File: src/rtl/robo_navegador.sv
// Wall-following navigation controller for the maze robot.
// Moore commands are decoded from the registered state; watchdog, rubble and step counters sit alongside.
module robo_navegador #(
  parameter int RUBBLE_CYCLES = 4,
  parameter int MAX_TRIES     = 3,
  parameter int MAX_TURNS     = 4,
  parameter int STEP_W        = 8
) (
  input  logic              clock,
  input  logic              reset,
  input  logic              start,
  input  logic              wall_sel,
  input  logic              head,
  input  logic              side,
  input  logic              under,
  input  logic              rubble,
  output logic              avancar,
  output logic              girar,
  output logic              dir_giro,
  output logic              recolher_entulho,
  output logic              preso,
  output logic [2:0]        estado,
  output logic [STEP_W-1:0] passos
);

  localparam logic [2:0] S_STANDBY      = 3'd0;
  localparam logic [2:0] S_AVANCANDO    = 3'd1;
  localparam logic [2:0] S_ROTACIONANDO = 3'd2;
  localparam logic [2:0] S_RET_ENTULHO  = 3'd3;
  localparam logic [2:0] S_GIRO_LADO    = 3'd4;
  localparam logic [2:0] S_PRESO        = 3'd5;

  localparam int TW = $clog2(MAX_TURNS + 1);
  localparam int RW = (RUBBLE_CYCLES > 1) ? $clog2(RUBBLE_CYCLES) : 1;
  localparam int YW = (MAX_TRIES > 1) ? $clog2(MAX_TRIES) : 1;

  localparam logic [TW-1:0]     TURN_FULL = TW'(MAX_TURNS);
  localparam logic [RW-1:0]     RUB_LAST  = RW'(RUBBLE_CYCLES - 1);
  localparam logic [YW-1:0]     TRY_LAST  = YW'(MAX_TRIES - 1);
  localparam logic [STEP_W-1:0] STEP_MAX  = {STEP_W{1'b1}};

  logic [2:0]        r_state;
  logic [2:0]        w_next;
  logic              r_wall_lat;
  logic [TW-1:0]     r_turn_cnt;
  logic [RW-1:0]     r_rub_cnt;
  logic [YW-1:0]     r_try_cnt;
  logic [STEP_W-1:0] r_passos;
  logic              w_turn_full;
  logic              w_rub_last;
  logic              w_try_last;
  logic              w_next_is_turn;
  logic              w_stay_ret;

  // Priority decision; a turn chosen with the watchdog exhausted becomes PRESO.
  function automatic logic [2:0] f_decide(
    input logic a_under,
    input logic a_rubble,
    input logic a_side,
    input logic a_head,
    input logic a_side_rule,
    input logic a_turn_full
  );
    logic [2:0] v;
    if (a_under) begin
      v = S_STANDBY;
    end else if (a_rubble) begin
      v = S_RET_ENTULHO;
    end else if (a_side_rule && !a_side) begin
      v = S_GIRO_LADO;
    end else if (a_head) begin
      v = S_ROTACIONANDO;
    end else begin
      v = S_AVANCANDO;
    end
    if ((v == S_ROTACIONANDO || v == S_GIRO_LADO) && a_turn_full) begin
      v = S_PRESO;
    end else begin
      v = v;
    end
    return v;
  endfunction

  assign w_turn_full    = (r_turn_cnt >= TURN_FULL);
  assign w_rub_last     = (r_rub_cnt == RUB_LAST);
  assign w_try_last     = (r_try_cnt == TRY_LAST);
  assign w_next_is_turn = (w_next == S_ROTACIONANDO) || (w_next == S_GIRO_LADO);
  assign w_stay_ret     = (r_state == S_RET_ENTULHO) && (w_next == S_RET_ENTULHO);

  // State register.
  always_ff @(posedge clock or posedge reset) begin
    if (reset) begin
      r_state <= S_STANDBY;
    end else begin
      r_state <= w_next;
    end
  end

  // Next-state logic; the side rule is only honoured while advancing.
  always_comb begin
    w_next = r_state;
    case (r_state)
      S_STANDBY: begin
        if (start) begin
          w_next = f_decide(under, rubble, side, head, 1'b0, w_turn_full);
        end else begin
          w_next = S_STANDBY;
        end
      end
      S_AVANCANDO: begin
        w_next = f_decide(under, rubble, side, head, 1'b1, w_turn_full);
      end
      S_ROTACIONANDO, S_GIRO_LADO: begin
        w_next = f_decide(under, rubble, side, head, 1'b0, w_turn_full);
      end
      S_RET_ENTULHO: begin
        if (under) begin
          w_next = S_STANDBY;
        end else if (!w_rub_last) begin
          w_next = S_RET_ENTULHO;
        end else if (!rubble) begin
          w_next = f_decide(under, rubble, side, head, 1'b0, w_turn_full);
        end else if (w_try_last) begin
          w_next = S_PRESO;
        end else begin
          w_next = S_RET_ENTULHO;
        end
      end
      S_PRESO: begin
        if (start) begin
          w_next = S_STANDBY;
        end else begin
          w_next = S_PRESO;
        end
      end
      default: begin
        w_next = S_STANDBY;
      end
    endcase
  end

  // Watchdog, rubble timers, latched wall side and saturating step counter.
  always_ff @(posedge clock or posedge reset) begin
    if (reset) begin
      r_wall_lat <= 1'b0;
      r_turn_cnt <= '0;
      r_rub_cnt  <= '0;
      r_try_cnt  <= '0;
      r_passos   <= '0;
    end else begin
      if (r_state == S_STANDBY && start) begin
        r_wall_lat <= wall_sel;
      end else begin
        r_wall_lat <= r_wall_lat;
      end

      if (w_next_is_turn) begin
        r_turn_cnt <= r_turn_cnt + TW'(1);
      end else if (w_next == S_AVANCANDO || w_next == S_STANDBY) begin
        r_turn_cnt <= '0;
      end else begin
        r_turn_cnt <= r_turn_cnt;
      end

      // Timers run only while staying in collection; any entry starts from zero.
      if (w_stay_ret && w_rub_last) begin
        r_rub_cnt <= '0;
        r_try_cnt <= r_try_cnt + YW'(1);
      end else if (w_stay_ret) begin
        r_rub_cnt <= r_rub_cnt + RW'(1);
        r_try_cnt <= r_try_cnt;
      end else begin
        r_rub_cnt <= '0;
        r_try_cnt <= '0;
      end

      if (r_state == S_AVANCANDO && r_passos != STEP_MAX) begin
        r_passos <= r_passos + STEP_W'(1);
      end else begin
        r_passos <= r_passos;
      end
    end
  end

  // Moore command decode.
  always_comb begin
    avancar          = 1'b0;
    girar            = 1'b0;
    dir_giro         = 1'b0;
    recolher_entulho = 1'b0;
    preso            = 1'b0;
    case (r_state)
      S_AVANCANDO: begin
        avancar = 1'b1;
      end
      S_ROTACIONANDO: begin
        girar    = 1'b1;
        dir_giro = ~r_wall_lat;
      end
      S_GIRO_LADO: begin
        girar    = 1'b1;
        dir_giro = r_wall_lat;
      end
      S_RET_ENTULHO: begin
        recolher_entulho = 1'b1;
      end
      S_PRESO: begin
        preso = 1'b1;
      end
      default: begin
        avancar = 1'b0;
      end
    endcase
  end

  assign estado = r_state;
  assign passos = r_passos;

endmodule

File: config.mk
export PLATFORM = ihp-sg13g2
export DESIGN_NAME = robo_navegador
export DESIGN_NICKNAME = d
export VERILOG_FILES = /design/src/rtl/robo_navegador.sv
export SDC_FILE = /design/constraint.sdc
export NUM_CORES = 1
export LEC_CHECK = 0
export BUFFER_PORTS_ARGS = -buffer_cell sg13g2_buf_2
export CAP_MARGIN = 20
export CORE_MARGIN = 18
export CORE_UTILIZATION = 45
export DETAILED_ROUTE_END_ITERATION = 16
export HOLD_SLACK_MARGIN = 0.02
export PLACE_DENSITY = 0.68
export SLEW_MARGIN = 10
export SYNTH_ARGS = -nofsm -noshare
export SYNTH_HDL_FRONTEND = slang
export SYNTH_SLANG_ARGS = --single-unit
File: constraint.sdc
create_clock -name clock -period 3.2 [get_ports clock]
set_clock_uncertainty 0.1 [all_clocks]
set_input_delay 0.16 -clock clock [delete_from_list [all_inputs] [get_ports clock]]
set_output_delay 0.16 -clock clock [all_outputs]
set_load 0.02 [all_outputs]
==> Yosys cells after proc, flatten, opt, wreduce, memory -nomap -nowiden <==
Index checks and enable logic that the tools add are counted.
{ "word_totals": {"input_bits": 8, "ff_bits": 19, "word_cells": 87, "output_inout_bits": 16} }
{ "op_classes": {"bitwise_logic": 1, "n_reduce_logical": 18, "n_lt_le_gt_ge": 1, "n_eq_ne": 21, "add_sub_neg": 4, "n_mux": 36} }
{ "ops": {"columns": ["op", "n"], "rows": [
  ["two-way mux 3 bit", 24],
  ["equality test 3 x 2 -> 1 bit (second input constant)", 8],
  ["equality test 3 bit (second input constant)", 7],
  ["case mux 3 bit (5 select lines)", 1],
  ["two-way mux 2 bit", 6],
  ["adder 8 x 1 -> 8 bit (second input constant)", 1],
  ["logical AND 1 bit", 8],
  ["inequality test 8 bit (second input constant)", 1],
  ["equality test 3 x 1 -> 1 bit (second input constant)", 2],
  ["zero test 3 bit", 2],
  ["logical OR 1 bit", 6],
  ["adder 2 x 1 -> 2 bit (second input constant)", 2],
  ["equality test 2 bit (second input constant)", 2],
  ["two-way mux 1 bit", 4],
  ["adder 3 x 1 -> 3 bit (second input constant)", 1],
  [">= comparator 3 bit (second input constant)", 1],
  ["inequality test 2 x 1 -> 1 bit (second input constant)", 1],
  ["case mux 1 bit (2 select lines)", 1],
  ["nonzero test 2 bit", 1],
  ["OR reduction 2 bit", 1],
  ["NOT 1 bit", 1]
]} }

==> Depth between registers and ports, before layout <==
Gate-level depths: netlist of run 1.
{ "logic_depth": {"depth_word": 17, "depth_mapped": 9, "depth_no_buf": 7} }

==> Worst setup path after synthesis of run 1 <==
Ideal clock, no wire load.
{ "synth_path": {"path_kind": "reg2reg", "startpoint": "reg r_state[0], in the netlist estado[0]", "endpoint": "reg r_try_cnt[0]", "setup_ps": 130, "t_required_ps": 2970, "setup_slack_ps": 1951, "t_arrival_ps": 1019, "path_buffers": 2, "stages_incl_launch_ff": 10, "period_less_slack_ps": 1249, "path_cell_list": "dfrbpq_1 buf_8 nand3b_1 buf_4 nand2b_1 a221oi_1 nor2_2 inv_4 nand2_2 nor3_1"} }
{ "synth_via": {"elab_chain_cells": 7} }
{ "synth_lines": {"columns": ["element", "line_no", "rtl"], "rows": [
  ["start: declaration", "42", "logic [2:0] r_state;"],
  ["start signal: assignment", "95", "r_state <= w_next;"],
  ["equality test 3 x 2 -> 1 bit / equality test 3 bit (equally long branches)", "102", "case (r_state)"],
  ["OR reduction 2 bit (no line)", null, null],
  ["case mux 3 bit (5 select lines) *", "102", null],
  ["net w_next[0]", "43", "logic [2:0] w_next;"],
  ["equality test 3 x 2 -> 1 bit *", "88", "assign w_stay_ret = (r_state == S_RET_ENTULHO) && (w_next == S_RET_ENTULHO);"],
  ["logical AND 1 bit *", "88", null],
  ["logical AND 1 bit", "166", "if (w_stay_ret && w_rub_last) begin"],
  ["inequality test 2 x 1 -> 1 bit (no line) / two-way mux 2 bit (equally long branches)", null, null],
  ["end signal: assignment", "168", "r_try_cnt <= r_try_cnt + YW'(1);"],
  ["end signal: assignment", "171", "r_try_cnt <= r_try_cnt;"],
  ["end: declaration", "47", "logic [YW-1:0] r_try_cnt;"]
]} }
The timed path passes the listed nets; every way through them passes the cells marked *.
A chain may end at the register's enable or synchronous reset.

==> Worst setup path in the final report of run 1 <==
{ "layout_path": {"startpoint": "reg r_state[1], in the netlist estado[1]", "endpoint": "reg r_try_cnt[0]"} }
Same word-level chain as after synthesis.

==> flow_metrics.env, run 1 <==
export IMPL_run_status="finished, final reports clean"
export IMPL_seqCellArea_um2=931
export IMPL_r2r_cells=8
export IMPL_grt_use_metal3_pct=6.74
export IMPL_synth_nets=120
export IMPL_r2r_start="estado[1]"
export IMPL_rrSetupSlack_ns=1.62
export IMPL_die_area_mm2=0.0102
export IMPL_reg2reg_to="r_try_cnt[0]"
export IMPL_setup_tns_ns=0
export IMPL_root_buffer="buf_2"
export IMPL_first_global_vias=838
export IMPL_critPathBufInv=2
export IMPL_syn_area_per_cell_um2=17.0
export IMPL_stdcell_count=142
export IMPL_slew_violations=0
export IMPL_yosys_warnings=1
export IMPL_slew_headroom_pct=88.5
export IMPL_clock_sinks=19
export IMPL_via_count=836
export IMPL_vias_per_cell=5.89
export IMPL_cp_required_ns=3.16
export IMPL_synth_seq_cells=19
export IMPL_hold_viol=0
export IMPL_cts_buffers=5
export IMPL_worst_setup_path_type="flip-flop to flip-flop"
export IMPL_core_mm2=0.00392
export IMPL_gp_congestion=0.465
export IMPL_grt_util_metal2_pct=13.2
export IMPL_cap_violations=0
export IMPL_crit_fanout=7
export IMPL_die_x_um=101
export IMPL_die_y_um=101
export IMPL_multi_input_area_um2=847
export IMPL_crit_end="r_try_cnt[0]"
export IMPL_ys_flop_type="dfrbpq_1"
export IMPL_drtAntennaViolNets=0
export IMPL_nNetsFinal=151
export IMPL_nFillCells=216
export IMPL_yosys_area_top_type="dfrbpq_1"
export IMPL_critical_path_top_delay_family="simple AND/OR/NAND/NOR gates"
export IMPL_top_usage_layer="Metal2"
export IMPL_io_buffers=23
export IMPL_dpl_hpwl_um=2560
export IMPL_initial_core_util_pct=48.7
export IMPL_drv_fanout=0
export IMPL_grt_usage_pct=4.77
export IMPL_cp_slowest_cell="nand3b_1"
export IMPL_worst_slew_pin_slew_ns=0.288
export IMPL_powerDensity_mw_per_mm2=278
export IMPL_globalRoutemetal4Util_pct=0
export IMPL_grt_pass1_wl_um=5390
export IMPL_rsz0062_at_grt="false"
export IMPL_diodes=0
export IMPL_synth_mux_area_fraction_pct=0.951
export IMPL_h_tree_depth=2
export IMPL_cts_resized=0
export IMPL_startpoint="estado[1]"
export IMPL_taps=0
export IMPL_synth_top_area_share_pct=48.8
export IMPL_critical_path_cell_chain="buf_1 -> nand3b_1 -> nand2b_1 -> a221oi_1 -> nor2_2 -> inv_4 -> nand2_2 -> nor3_1"
export IMPL_min_path_type="input pin to flip-flop"
export IMPL_worstSetupPathDepth=8
export IMPL_max_freq_mhz=634
export IMPL_wl_um=3350
export IMPL_synthMostInstantiatedCell="dfrbpq_1"
export IMPL_cts_tree="done"
export IMPL_drc=0
export IMPL_placed_cells=136
export IMPL_drt_iter0_drc=76
export IMPL_clk_pin_slew_ns=0.06
export IMPL_synth_xor_area_share_pct=8.37
export IMPL_critPathMaxStageDelay_ns=0.26
export IMPL_netlist_area_mm2=0.00191
export IMPL_start_kind="flip-flop"
export IMPL_fin_crit_ns=1.58
export IMPL_ios=24
export IMPL_period_share_pct=49.3
export IMPL_yosys_area_share_simple_pct=26.7
export IMPL_grt_overflow_total=0
export IMPL_p_leak_nw=122
export IMPL_grt_max_degree=9
export IMPL_peakVddDrop_mv=2.26
export IMPL_synthTopCellsByArea="dfrbpq_1 49%, xor2_1 4.6%, nor2_1 3.8%, xnor2_1 3.8%, buf_8 3.7%"
export IMPL_clk_latency_ns=0.19
export IMPL_area_growth_synth_to_final_pct=11.0
export IMPL_clk_path_buf_depth=2
export IMPL_antenna_found_initial=0
export IMPL_setup_violations=0
export IMPL_ys_top_cells_by_count="19 x dfrbpq_1, 10 x nor2_1, 7 x a21oi_1"
export IMPL_layout_drive_gt1_share_pct=22.5
export IMPL_wl_per_cell_um=23.6
export IMPL_first_pass_iters=4
export IMPL_arrival_ns=1.53
export IMPL_cts_setup_buffers=0
export IMPL_p_total_mw=0.589
export IMPL_syn_inst=112
export IMPL_cp_end_kind="flip-flop"
export IMPL_holdBufCountCts=0
export IMPL_synth_compound_area_share_pct=8.37
export IMPL_synth_comb_area_leader="simple AND/OR/NAND/NOR gates"
export IMPL_synth_distinct_cells=29
export IMPL_yosysSeqAreaShare_pct=48.8
export IMPL_rows=16
-- kinds of logic after synthesis --
kind of cell           count (synthesis)
AO/OA/AOI/OAI                         16
AND/OR/NAND/NOR                       54
XOR/XNOR                              11
multiplexers                           1
buffers and inverters                 11
flip-flops                            19
-- power by group --
part / internal (mW) / total (mW) / switching (mW)
sequential: 0.369 / 0.395 / 0.0257
combinational: 0.0473 / 0.108 / 0.0603
clock: 0.0321 / 0.0860 / 0.0538
-- cell usage in the layout (no fill, tap or decap), types with 4 or more instances in the layout --
master     n
a21oi_1    7
and2_1     4
buf_1      5
buf_2     28
dfrbpq_1  19
inv_1      7
nand2_1    5
nand2b_1   4
nand3_1    5
nand3b_1   4
nor2_1    10
nor2b_1    5
nor3_1     6
o21ai_1    5
xnor2_1    5
xor2_1     6
-- registers in the layout, indices dropped and copies added (netlist names) --
signal      cells
r_turn_cnt      3
r_wall_lat      1
r_rub_cnt       2
estado          3
passos          8
r_try_cnt       2
-- worst min path at each step --
stage                   start          to  slack (ns)  depth (start not counted)
floorplan               under   estado[1]        0.14                          1
global placement    passos[5]   passos[5]        0.18                          1
detailed placement  passos[5]   passos[5]        0.18                          1
CTS                  wall_sel  r_wall_lat        0.04                          2
global route         wall_sel  r_wall_lat        0.04                          2
finish               wall_sel  r_wall_lat        0.05                          2
-- layer usage --
metal	share of wire, %	routed length [um]	vias to the layer above
Metal5	0	0	-
Metal2	61	2030	371
Metal3	38	1290	9
Metal4	0.95	32	0
Metal1	-	-	456
-- final cells by class --
| type | instances | share of cell area (%) |
|---|---|---|
| Clock buffer | 5 | 2.14 |
| Clock inverter | 1 | 0.257 |
| Inverter | 7 | 2.06 |
| Multi-Input combinational cell | 82 | 40.0 |
| Sequential cell | 19 | 44.0 |
| Timing Repair Buffer | 28 | 11.6 |
-- metrics by stage --
| stage | area [um^2] | setup slack [ns] | util, % | hold WS [ns] |
|---|---|---|---|---|
| 2_1_floorplan | 1910 | 1.95 | - | 0.137 |
| 3_3_place_gp | 2070 | 1.77 | 52.7 | 0.177 |
| 3_5_place_dp | 2070 | 1.70 | 52.7 | 0.184 |
| 4_1_cts | 2120 | 1.63 | 54.0 | 0.0431 |
| 5_1_grt | 2120 | 1.48 | 54.0 | 0.0353 |
| 6_report | 2120 | 1.62 | 54.0 | 0.0507 |
Note: power is estimated with default switching activity, not from simulation.
==> run 2: changes to the inputs <==
--- a/config.mk
+++ b/config.mk
@@ -11,7 +11,7 @@
 export CORE_UTILIZATION = 45
 export DETAILED_ROUTE_END_ITERATION = 16
 export HOLD_SLACK_MARGIN = 0.02
-export PLACE_DENSITY = 0.68
+export PLACE_DENSITY = 0.71
 export SLEW_MARGIN = 10
 export SYNTH_ARGS = -nofsm -noshare
 export SYNTH_HDL_FRONTEND = slang
==> constraint.sdc (replaced) <==
create_clock -name clock -period 1.4 [get_ports clock]
set_clock_uncertainty 0.1 [all_clocks]
set_input_delay 0.07 -clock clock [delete_from_list [all_inputs] [get_ports clock]]
set_output_delay 0.07 -clock clock [all_outputs]
set_load 0.02 [all_outputs]
==> flow_metrics.env, run 2 (same netlist as run 1, synthesis figures left out) <==
export IMPL_layout_drive_gt1_share_pct=25.0
export IMPL_nNetsFinal=157
export IMPL_peakVddDrop_mv=3.17
export IMPL_via_count=869
export IMPL_arrival_ns=1.25
export IMPL_grt_pass1_wl_um=5120
export IMPL_slew_headroom_pct=91.5
export IMPL_wl_um=3340
export IMPL_p_total_mw=1.34
export IMPL_cp_end_kind="flip-flop"
export IMPL_place_area_mm2=0.00208
export IMPL_clk_latency_ns=0.19
export IMPL_drv_fanout=0
export IMPL_dpl_hpwl_um=2570
export IMPL_taps=0
export IMPL_setup_ws_ns=0.0998
export IMPL_crit_fanout=4
export IMPL_die_x_um=101
export IMPL_drt_iter0_drc=65
export IMPL_area_growth_synth_to_final_pct=15.7
export IMPL_grt_usage_pct=4.66
export IMPL_diodes=0
export IMPL_io_buffers=23
export IMPL_cts_tree="done"
export IMPL_seqCellArea_um2=931
export IMPL_ios=24
export IMPL_slew_violations=0
export IMPL_mostFrequentLayoutCell="buf_2"
export IMPL_critPathMaxStageDelay_ns=0.36
export IMPL_drc=0
export IMPL_cts_buffers=5
export IMPL_max_freq_mhz=769
export IMPL_core_mm2=0.00392
export IMPL_first_global_vias=860
export IMPL_hold_path_end="r_wall_lat"
export IMPL_pre_cts_ws_ns=0.0936
export IMPL_critical_path_top_delay_family="simple AND/OR/NAND/NOR gates"
export IMPL_cp_required_ns=1.35
export IMPL_hold_viol=0
export IMPL_die_y_um=101
export IMPL_reg2reg_to="r_try_cnt[1]"
export IMPL_largest_reg_flops=8
export IMPL_placed_cells=137
export IMPL_gp_congestion=0.486
export IMPL_worst_slew_pin_slew_ns=0.214
export IMPL_multi_input_area_um2=873
export IMPL_rrSetupSlack_ns=0.1
export IMPL_min_from="start"
export IMPL_drtAntennaViolNets=0
export IMPL_die_area_mm2=0.0102
export IMPL_cap_violations=0
export IMPL_h_tree_depth=2
export IMPL_nFillCells=216
export IMPL_holdWs_ns=0.0425
export IMPL_antenna_found_initial=0
export IMPL_r2r_cells=7
export IMPL_min_path_type="input pin to flip-flop"
export IMPL_finalInstanceArea_mm2=0.00221
export IMPL_worst_setup_path_type="input pin to flip-flop"
export IMPL_first_pass_iters=4
export IMPL_stdcell_count=148
export IMPL_setup_violations=0
export IMPL_cp_slowest_cell="dlygate4sd3_1"
export IMPL_initial_core_util_pct=48.7
export IMPL_critPathBufInv=3
export IMPL_start_kind="input pin"
export IMPL_period_share_pct=92.9
export IMPL_wl_per_cell_um=22.6
export IMPL_hold_depth=3
export IMPL_run_status="finished, final reports clean"
export IMPL_rsz0062_at_grt="true"
export IMPL_grt_overflow_total=0
export IMPL_p_leak_nw=118
export IMPL_powerDensity_mw_per_mm2=608
export IMPL_fin_crit_ns=1.30
export IMPL_clock_sinks=19
export IMPL_clk_pin_slew_ns=0.06
export IMPL_r2r_start="estado[2]"
export IMPL_critical_path_cell_chain="dlygate4sd3_1 -> buf_2 -> nor2_1 -> nand3b_1 -> o21ai_1 -> nor2_2 -> inv_4 -> nand2_2 -> nor3_1"
export IMPL_clk_path_buf_depth=2
export IMPL_rows=16
export IMPL_grt_max_degree=9
export IMPL_mostFrequentLayoutCells="29 x buf_2, 19 x dfrbpq_1, 10 x nor2_1"
export IMPL_vias_per_cell=5.87
export IMPL_root_buffer="buf_2"
run 2: changes by cell type in the layout (fill, tap and decap cells not counted), sizes merged:
cell / change
dlygate4sd3: +2
buf: +4
run 2: worst max-delay path by stage:
stage,depth (start not counted),slack (ns),from,endpoint
CTS,6,0.08,estado[2],r_turn_cnt[0]
detailed placement,6,0.09,r_rub_cnt[0],r_turn_cnt[0]
global placement,6,0.12,estado[2],r_turn_cnt[0]
global route,7,-0.01,estado[0],r_try_cnt[1]
floorplan,9,0.15,estado[0],r_try_cnt[0]
finish,9,0.1,under,r_try_cnt[1]
run 2: layout make-up:
class | count | area share, %
Sequential cell | 19 | 42.2
Multi-Input combinational cell | 82 | 39.6
Timing Repair Buffer | 34 | 14.0
Clock buffer | 5 | 2.06
Inverter | 7 | 1.97
Clock inverter | 1 | 0.247
run 2: metrics by stage:
stage	setup TNS [ns]	utilization [%]
after floorplan	0	-
after global placement	0	53.0
after detailed placement	0	53.0
after CTS	0	55.1
after global routing	-0.0104	56.3
final	0	56.3
run 2: what timing repair did:
action                     in CTS  in global routing
resized for setup               0                  4
setup endpoints to repair       0                  9
setup buffers                   0                  3
hold endpoints to repair        2                  0
hold buffers                    2                  0
run 2: metal layers:
| layer | GRT usage (%) | vias to the layer above | wire [um] |
|---|---|---|---|
| Metal1 | - | 464 | - |
| Metal2 | 12.7 | 395 | 1920 |
| Metal3 | 6.74 | 10 | 1380 |
| Metal4 | 0 | 0 | 41 |
| Metal5 | 0 | - | 0 |
run 2: report_power, final:
group	total, mW	switching (mW)	internal [mW]
registers	0.905	0.0594	0.845
clock network	0.186	0.113	0.0732
logic	0.251	0.137	0.115
total	1.34	0.309	1.03
run 2: worst register-to-register path, stage by stage (launching register included):
cell and delay [ns]:
dfrbpq_1 0.26, nor3_1 0.10, or3_1 0.17, a221oi_1 0.18, nor2_2 0.11, inv_4 0.04, nand2_2 0.07, nor3_1 0.12
==> run 3: changes to the inputs <==
--- a/config.mk
+++ b/config.mk
@@ -8,10 +8,9 @@
 export BUFFER_PORTS_ARGS = -buffer_cell sg13g2_buf_2
 export CAP_MARGIN = 20
 export CORE_MARGIN = 18
-export CORE_UTILIZATION = 45
+export CORE_UTILIZATION = 30
 export DETAILED_ROUTE_END_ITERATION = 16
 export HOLD_SLACK_MARGIN = 0.02
-export PLACE_DENSITY = 0.71
 export SLEW_MARGIN = 10
 export SYNTH_ARGS = -nofsm -noshare
 export SYNTH_HDL_FRONTEND = slang
==> flow_metrics.env, run 3 (same netlist as run 1, synthesis figures left out) <==
export IMPL_worst_slew_pin_slew_ns=0.294
export IMPL_core_mm2=0.00599
export IMPL_largest_reg_flops=8
export IMPL_min_path_type="input pin to flip-flop"
export IMPL_placed_cells=137
export IMPL_fin_crit_ns=1.29
export IMPL_first_global_vias=900
export IMPL_top_layer="Metal4"
export IMPL_drtAntennaViolNets=0
export IMPL_wl_per_cell_um=23.4
export IMPL_hold_path_end="r_wall_lat"
export IMPL_rows=20
export IMPL_slew_violations=0
export IMPL_nFillCells=398
export IMPL_drc=0
export IMPL_vias_per_cell=5.94
export IMPL_period_share_pct=91.9
export IMPL_holdWs_ns=0.0599
export IMPL_setup_tns_ns=0
export IMPL_run_status="finished, final reports clean"
export IMPL_grt_pass1_wl_um=5640
export IMPL_area_growth_synth_to_final_pct=16.5
export IMPL_initial_core_util_pct=31.8
export IMPL_taps=0
export IMPL_grt_usage_pct=3.82
export IMPL_clock_sinks=19
export IMPL_layout_drive_gt1_share_pct=25.0
export IMPL_hold_depth=3
export IMPL_clk_latency_ns=0.19
export IMPL_worst_setup_path_type="flip-flop to flip-flop"
export IMPL_h_tree_depth=2
export IMPL_setup_ws_ns=0.113
export IMPL_clk_pin_slew_ns=0.04
export IMPL_r2r_start="estado[2]"
export IMPL_die_x_um=116
export IMPL_p_total_mw=1.41
export IMPL_nNetsFinal=157
export IMPL_die_y_um=116
export IMPL_root_buffer="buf_4"
export IMPL_hold_viol=0
export IMPL_first_pass_iters=4
export IMPL_max_freq_mhz=777
export IMPL_diodes=0
export IMPL_crit_fanout=8
export IMPL_arrival_ns=1.25
export IMPL_r2r_cells=7
export IMPL_cap_violations=0
export IMPL_drt_iter0_drc=38
export IMPL_finalInstanceArea_mm2=0.00222
export IMPL_wl_um=3470
export IMPL_grt_overflow_total=0
export IMPL_reg2reg_to="r_turn_cnt[0]"
export IMPL_ios=24
export IMPL_rrSetupSlack_ns=0.11
export IMPL_stdcell_count=148
export IMPL_metal2_length_um=2040
export IMPL_clk_path_buf_depth=2
export IMPL_grt_max_degree=9
export IMPL_mostFrequentLayoutCells="24 x buf_2, 16 x dfrbpq_1, 10 x nor2_1"
export IMPL_place_area_mm2=0.00208
export IMPL_gp_congestion=0.467
export IMPL_wl_metal4_um=42
export IMPL_mostFrequentLayoutCell="buf_2"
export IMPL_peakVddDrop_mv=2.43
export IMPL_slew_headroom_pct=88.3
export IMPL_pre_cts_ws_ns=0.0770
export IMPL_final_util_pct=37.1
export IMPL_io_buffers=23
export IMPL_p_leak_nw=242
export IMPL_antenna_found_initial=0
export IMPL_min_from="start"
export IMPL_drv_fanout=0
export IMPL_cp_end_kind="flip-flop"
export IMPL_cp_required_ns=1.37
export IMPL_wl_metal3_um=1390
export IMPL_powerDensity_mw_per_mm2=637
export IMPL_die_area_mm2=0.0134
export IMPL_start_kind="flip-flop"
export IMPL_cts_buffers=5
export IMPL_setup_violations=0
export IMPL_via_count=879
export IMPL_cts_tree="done"
export IMPL_dpl_hpwl_um=2710
==> run 3: cell count changes in the layout (fill, tap and decap cells not counted), moves of 2 or more <==
cell / delta
a21oi_2: -2
dfrbpq_2: +3
dfrbpq_1: -3
buf_4: +5
a21oi_1: +2
buf_2: -5
==> run 3: worst max-delay path: stages, from the launching register on <==
cell and delay [ns]:
dfrbpq_2 0.22, nand3b_1 0.16, nand2b_1 0.12, a221oi_1 0.22
nor2_2 0.10, buf_1 0.11, xnor2_1 0.10, nor2_1 0.05
==> run 3: worst max path at each step <==
| stage | start | depth (start not counted) | endpoint |
|---|---|---|---|
| after CTS | estado[1] | 7 | r_try_cnt[0] |
| after global routing | estado[2] | 7 | r_try_cnt[1] |
| after floorplan | estado[0] | 9 | r_try_cnt[0] |
| final | estado[2] | 7 | r_turn_cnt[0] |
| after detailed placement | estado[2] | 7 | r_try_cnt[0] |
| after global placement | estado[0] | 6 | passos[4] |
==> run 3: power by group <==
group	switching [mW]	internal (mW)	total, mW
Clock	0.119	0.133	0.252
Combinational	0.136	0.114	0.250
Sequential	0.0612	0.851	0.912
==> run 3: repair_timing <==
action | 4_1_cts | 5_1_grt
hold endpoints to repair | 2 | 0
gates resized for setup | 0 | 4
setup buffers | 0 | 3
hold buffers | 2 | 0
setup endpoints to repair | 0 | 8
==> run 3: cell type report <==
| class | instances | area (um^2) | share of cell area, % |
|---|---|---|---|
| Sequential cell | 19 | 936 | 42.2 |
| Clock buffer | 5 | 72.6 | 3.27 |
| Inverter | 7 | 43.5 | 1.96 |
| Clock inverter | 1 | 5.44 | 0.245 |
| Multi-Input combinational cell | 82 | 855 | 38.5 |
| Timing Repair Buffer | 34 | 308 | 13.9 |
==> run 3: per-layer routing <==
layer | global-route usage [%] | up-vias
Metal3 | 5.58 | 9
Metal4 | 0 | 0
Metal2 | 10.3 | 406
Metal5 | 0 | -
Metal1 | - | 464
